$ cat config.mk
export PLATFORM = asap7
export DESIGN_NAME = cpu_ctrl_seq
export DESIGN_NICKNAME = d
export VERILOG_FILES = /design/src/rtl/cpu_ctrl_seq.sv
export SDC_FILE = /design/constraint.sdc
export NUM_CORES = 1
export LEC_CHECK = 0
export ABC_AREA = 1
export ABC_CLOCK_PERIOD_IN_PS = 470
export BUFFER_PORTS_ARGS = -buffer_cell BUFx3_ASAP7_75t_R
export CAP_MARGIN = 20
export CELL_PAD_IN_SITES_DETAIL_PLACEMENT = 1
export CELL_PAD_IN_SITES_GLOBAL_PLACEMENT = 1
export CORE_MARGIN = 1
export CORE_UTILIZATION = 50
export CORNER = BC
export CTS_CLUSTER_DIAMETER = 20
export CTS_CLUSTER_SIZE = 30
export DETAILED_ROUTE_END_ITERATION = 8
export PLACE_DENSITY = 0.92
export SYNTH_ARGS = -nofsm -noshare
export SYNTH_HDL_FRONTEND = slang
export SYNTH_SLANG_ARGS = --single-unit
$ cat constraint.sdc
# times in ps, capacitances in fF
create_clock -name clk -period 470 [get_ports clk]
set_input_delay 94 -clock clk [delete_from_list [all_inputs] [get_ports clk]]
set_output_delay 94 -clock clk [all_outputs]
set_load 1 [all_outputs]
$ cat src/rtl/cpu_ctrl_seq.sv
// cpu_ctrl_seq: control sequencer for the 8-bit CPU.
// Generates REG/ROM/RAM/PC/ACC strobes from a latched opcode. It also handles
// memory ready/wait with a timeout fault, multi-byte operand fetch, a resumable
// halt, and illegal-opcode trapping.
// Optional single-step mode: define CPU_CTRL_STEP_EN.
module cpu_ctrl_seq #(
    parameter int OPW        = 4,
    parameter int OPND_BYTES = 1,
    parameter int TMO        = 15
) (
    input  logic           clk,
    input  logic           rst,
    input  logic [OPW-1:0] ins,
    input  logic           mem_rdy,
    input  logic           resume,
    output logic           reg_write,
    output logic           reg_read,
    output logic           rom_en,
    output logic           rom_read,
    output logic           ram_en,
    output logic           ram_write,
    output logic           ram_read,
    output logic           pc_en,
    output logic           pc_chg_en,
    output logic           acc_en,
    output logic [2:0]     fetch,
    output logic           addr_sel,
    output logic           halted,
    output logic           fault
);

    typedef enum logic [3:0] {
        OP_NOP = 4'h0, OP_LDO = 4'h1, OP_LDA = 4'h2, OP_LDR = 4'h3,
        OP_PRE = 4'h4, OP_STO = 4'h5, OP_ADD = 4'h6, OP_SHL = 4'h7,
        OP_SHR = 4'h8, OP_SAR = 4'h9, OP_INV = 4'hA, OP_AND = 4'hB,
        OP_OR  = 4'hC, OP_XOR = 4'hD, OP_JMP = 4'hE, OP_HLT = 4'hF
    } opcode_e;

    typedef enum logic [3:0] {
        S_IDLE,
        S_FETCH,
        S_DECODE,
        S_OPND,
        S_OPINC,
        S_LD_MEM,
        S_ST_RD,
        S_ST_WR,
        S_ALU,
        S_LDR_S,
        S_JMP_S,
        S_HALT,
`ifdef CPU_CTRL_STEP_EN
        S_STEP,
`endif
        S_FAULT
    } state_e;

    // State that follows a completed instruction.
`ifdef CPU_CTRL_STEP_EN
    localparam state_e S_DONE = S_STEP;
`else
    localparam state_e S_DONE = S_FETCH;
`endif

    localparam logic [1:0] K_LAST     = 2'(OPND_BYTES - 1);
    localparam logic [7:0] TMO_LAST   = 8'(TMO - 1);
    localparam logic [2:0] FETCH_LAST = 3'(OPND_BYTES + 1);

    state_e     state_q, state_d;
    opcode_e    op_q, op_d;
    logic [1:0] k_q, k_d;
    logic [7:0] tmo_q, tmo_d;

    logic [OPW-1:0] ins_hi;
    logic           illegal;
    logic           wait_st;
    logic           tmo_hit;

    assign ins_hi  = ins >> 4;
    assign illegal = |ins_hi;
    assign wait_st = (state_q == S_FETCH) || (state_q == S_OPND) ||
                     (state_q == S_LD_MEM) || (state_q == S_ST_WR);
    // The counter holds the number of cycles already waited. Seeing TMO-1
    // with mem_rdy still low means this is the TMO-th cycle without a reply.
    // A reply in that same cycle still wins.
    assign tmo_hit = (tmo_q == TMO_LAST) && !mem_rdy;

    // State, latched opcode, operand byte index and wait counter registers
    always_ff @(posedge clk or posedge rst) begin
        if (rst) begin
            state_q <= S_IDLE;
            op_q    <= OP_NOP;
            k_q     <= '0;
            tmo_q   <= '0;
        end else begin
            state_q <= state_d;
            op_q    <= op_d;
            k_q     <= k_d;
            tmo_q   <= tmo_d;
        end
    end

    // Next-state, opcode latch, byte index and timeout counter logic
    always_comb begin
        state_d = state_q;
        op_d    = op_q;
        k_d     = k_q;
        case (state_q)
            S_IDLE:   state_d = S_FETCH;
            S_FETCH: begin
                if (mem_rdy)      state_d = S_DECODE;
                else if (tmo_hit) state_d = S_FAULT;
            end
            S_DECODE: begin
                op_d = opcode_e'(ins[3:0]);
                k_d  = '0;
                if (illegal) begin
                    state_d = S_FAULT;
                end else begin
                    case (ins[3:0])
                        OP_NOP:                         state_d = S_DONE;
                        OP_HLT:                         state_d = S_HALT;
                        OP_LDR:                         state_d = S_LDR_S;
                        OP_LDO, OP_LDA, OP_STO, OP_JMP: state_d = S_OPND;
                        default:                        state_d = S_ALU;
                    endcase
                end
            end
            S_OPND: begin
                if (mem_rdy)      state_d = S_OPINC;
                else if (tmo_hit) state_d = S_FAULT;
            end
            S_OPINC: begin
                if (k_q != K_LAST) begin
                    k_d     = k_q + 2'd1;
                    state_d = S_OPND;
                end else begin
                    case (op_q)
                        OP_LDO, OP_LDA: state_d = S_LD_MEM;
                        OP_STO:         state_d = S_ST_RD;
                        OP_JMP:         state_d = S_JMP_S;
                        default:        state_d = S_IDLE;
                    endcase
                end
            end
            S_LD_MEM: begin
                if (mem_rdy)      state_d = S_DONE;
                else if (tmo_hit) state_d = S_FAULT;
            end
            S_ST_RD:  state_d = S_ST_WR;
            S_ST_WR: begin
                if (mem_rdy)      state_d = S_DONE;
                else if (tmo_hit) state_d = S_FAULT;
            end
            S_ALU:    state_d = S_DONE;
            S_LDR_S:  state_d = S_DONE;
            S_JMP_S:  state_d = S_DONE;
            S_HALT:   if (resume) state_d = S_DONE;
`ifdef CPU_CTRL_STEP_EN
            S_STEP:   if (resume) state_d = S_FETCH;
`endif
            S_FAULT:  state_d = S_FAULT;
            default:  state_d = S_IDLE;
        endcase

        if (state_d != state_q)       tmo_d = '0;
        else if (wait_st && !mem_rdy) tmo_d = tmo_q + 8'd1;
        else                          tmo_d = tmo_q;
    end

    // Output strobes decoded from state and latched opcode only
    always_comb begin
        reg_write = 1'b0;
        reg_read  = 1'b0;
        rom_en    = 1'b0;
        rom_read  = 1'b0;
        ram_en    = 1'b0;
        ram_write = 1'b0;
        ram_read  = 1'b0;
        pc_en     = 1'b0;
        pc_chg_en = 1'b0;
        acc_en    = 1'b0;
        fetch     = 3'd0;
        addr_sel  = 1'b0;
        halted    = 1'b0;
        fault     = 1'b0;
        case (state_q)
            S_FETCH: begin
                rom_en   = 1'b1;
                rom_read = 1'b1;
                fetch    = 3'd1;
            end
            S_DECODE: begin
                rom_en   = 1'b1;
                rom_read = 1'b1;
                pc_en    = 1'b1;
            end
            S_OPND: begin
                rom_en   = 1'b1;
                rom_read = 1'b1;
                fetch    = 3'd2 + {1'b0, k_q};
            end
            S_OPINC:  pc_en = 1'b1;
            S_LD_MEM: begin
                reg_write = 1'b1;
                addr_sel  = 1'b1;
                if (op_q == OP_LDO) begin
                    rom_en   = 1'b1;
                    rom_read = 1'b1;
                end else begin
                    ram_en   = 1'b1;
                    ram_read = 1'b1;
                end
            end
            S_ST_RD:  reg_read = 1'b1;
            S_ST_WR: begin
                reg_read  = 1'b1;
                ram_en    = 1'b1;
                ram_write = 1'b1;
                addr_sel  = 1'b1;
            end
            S_ALU: begin
                reg_read = 1'b1;
                acc_en   = 1'b1;
            end
            S_LDR_S: begin
                reg_write = 1'b1;
                acc_en    = 1'b1;
            end
            S_JMP_S: begin
                pc_en     = 1'b1;
                pc_chg_en = 1'b1;
                fetch     = FETCH_LAST;
            end
            S_HALT:   halted = 1'b1;
`ifdef CPU_CTRL_STEP_EN
            S_STEP:   halted = 1'b1;
`endif
            S_FAULT:  fault = 1'b1;
            default:  ;
        endcase
    end

endmodule

==> metrics.md <==
| Metric | Value |
|---|---|
| Die X | 9.590 um |
| Initial Utilization | 52.28% |
| Vias per cell | 5.881 |
| VDD IR max | 3254 uV |
| Asr flop ratio synth | 100.0% |
| Critical Path AT | 247 ps |
| Reg clk slew, reported paths | 25 ps |
| Critical Path RT | 376 ps |
| Reg2Reg Capture Point | tmo_q[0] |
| CP top delay family | flip-flops |
| Vias in the first global route | 1,880 |
| Fmax | 2.933 GHz |
| Total congestion overflow | 0 |
| Hold WS | 52.59 ps |
| WS Path Type | flip-flop to primary output |
| Hold bufs inserted after CTS | 0 |
| Largest net degree at the start of global routing | 19 |
| Max incr delay on CP | 86 ps |
| Clock skew | 2.465 ps |
| Yosys warning count | 1 |
| Post-CTS setup buffer count | 0 |
| Clock latency on the worst-skew pair | 34 ps |
| Max Root-Sink Buffers | 2 |
| Setup_tns | 0 ps |
| Antenna Diode Count | 0 |
| R2R setup slack | 180 ps |
| Layout cell share with drive strength beyond 1 | 24.45% |
| Hpwl dp | 435.2 um |
| Main area contributors after synthesis | DFFASRHQNx1, NAND2x1, NOR2x1 |
| Status | completed |
| R2R depth | 9 |
| CTS resizes | 0 |
| Final worst slack | 129.1 ps |
| WL M2 | 205 um |
| Via Count | 1,929 |
| Final nets | 283 |
| Total track usage | 7.384% |
| Synthesized flop and latch total | 18 |
| DR WL/cell | 1.576 um |
| Drt pass-1 iters | 2 |
| Critical path fanouts, max | 12 |
| Post-synth top area share | 23.68% |
| Leakage | 17.58 nW |
| Drt total wl | 517 um |
| Synth cell types | 31 |
| Count of input and output buffers | 23 |
| Post-synth top cells | NAND2x1, NOR2x1, INVx1 |
| Core Area | 55.11 um^2 |
| Final Wtd Congestion | 0.5715 |
| H-tree depth | 1 |
| Worst-margin pin slew | 113.5 ps |
| CTS sink cnt | 18 |
| Sequential area share after synthesis | 23.68% |
| HP Class | flip-flop to flip-flop |
| Worst Hold Path EP | k_q[0] |
| First-pass GRT wire length | 865 um |
| Hold Path Origin | k_q[0] |
| Most used flip-flop cell after synthesis | DFFASRHQNx1 |
| Synth Instances | 239 |
| Max-slew violations | 0 |
| Worst setup EP type | primary output |
| Pwr Density | 14,580 nW/um^2 |
| M3 WL | 271 um |
| Die area | 91.97 um^2 |
| RSZ-0062 raised after global routing | false |
| Routed length on M4 | 35 um |
| CP Launch Type | flip-flop |
| TritonCTS Buffers | 3 |
| Fin crit period | 340.9 ps |
| Setup violators final | 0 |
| CTS tree | done |
| Critical path cell sequence | NAND2x1 > NOR2x2 > NOR2x1 > INVx1 > AO21x1 > BUFx3 |
| Final ANT Viol Nets | 0 |
| CTS root buf | BUFx2 |
| Part of the cycle the worst path needs | 72.54% |
| Post-Syn Area | 28.81 um^2 |
| Final Hold Viols | 0 |
| Post-route DRC | 0 |
| Placement Setup Slack | 171.3 ps |
| Die H | 9.590 um |
| Hold depth | 1 |
| Boundary pin count | 24 |
| Starting DRT DRC Count | 33 |
| Count leader, synth | NAND2x1 |
| Area growth syn-to-layout | 11.79% |
| Max-cap violations | 0 |
| Reg2reg start | state_q[2] |
| Critical Path Slowest Stage Cell | DFFASRHQNx1 |
| Synthesized area per cell | 0.1205 um^2 |
| Max-slew headroom | 64.54% |
| Row count | 27 |
| Buf+Inv Stages, Crit Path | 2 |
| Yosys top cell by area | DFFASRHQNx1 |
| Final Total Pwr | 0.4697 mW |
| Max layer used | M5 |
-- per-stage QoR --
stage / instance area [um^2] / utilization (%) / instances
3_5_place_dp: 31.81 / 57.72 / 324
2_1_floorplan: 29.55 / - / 256
3_3_place_gp: 31.81 / 57.72 / 324
6_report: 32.21 / 58.44 / 328
4_1_cts: 32.21 / 58.44 / 328
5_1_grt: 32.21 / 58.44 / 328
-- where the power goes --
part | switching (mW) | internal [mW] | total (mW)
logic | 0.203 | 0.122 | 0.325
clock network | 0.0192 | 0.0182 | 0.0374
registers | 0.0411 | 0.0659 | 0.107
total | 0.263 | 0.206 | 0.470
-- final cells by class --
| class | count | area, um^2 |
|---|---|---|
| clock buffer | 4 | 0.3937 |
| fill | 445 | 22.91 |
| inverter | 35 | 1.823 |
| multi-input combinational | 176 | 18.79 |
| sequential | 18 | 6.823 |
| tap | 54 | 1.575 |
| tie | 18 | 0.7873 |
| timing repair buffer | 23 | 2.012 |
-- per-layer routing --
layer	vias to the layer above	global-route usage, %
M1	785	-
M6	0	0
M7	-	0
M4	7	1.642
M3	63	16.11
M5	0	1.191
M2	1074	16.53
-- worst max-delay path by stage --
| stage | from | end | cells after the start | slack (ps) |
|---|---|---|---|---|
| after floorplan | mem_rdy | tmo_q[0] | 9 | 218 |
| after global placement | state_q[2] | pc_en | 6 | 174 |
| after detailed placement | state_q[2] | pc_en | 6 | 171 |
| after CTS | state_q[2] | pc_en | 6 | 130 |
| after global routing | state_q[2] | pc_en | 6 | 119 |
| final | state_q[2] | pc_en | 6 | 129 |
-- flip-flops by register name, summed over array words and instances, names as in the netlist --
register,flops
state_q,4
k_q,2
tmo_q,8
op_q,4
-- logic make-up after synthesis --
kind of cell	share of synthesized area, %
xor+xnor	3.391
compound gates	17.46
flops	23.68
other cells	0.1518
buf+inv	10.93
simple gates	44.38
-- cells in the final DEF (no fill, tap or decap) --
cell         count
NAND2x1         47
NOR2x1          41
INVx1           29
BUFx3           23
DFFASRHQNx1     18
TIEHIx1         18
AOI21x1         14
OAI21x1         14
NOR2x2          12
AO21x1          11
AND2x2           8
NAND2x2          5
XOR2x2           5
NAND3x1          4
AO32x1           3
BUFx2            3
INVx3            2
OR2x2            2
NOR3x1           2
NAND3x2          2
INVx8            1
INVx4            1
INVx6            1
INVx2            1
AOI211x1         1
XOR2x1           1
AND4x1           1
AOI22x1          1
AND3x1           1
AO22x1           1
BUFx8            1
Note: power is estimated with default switching activity, not from simulation.
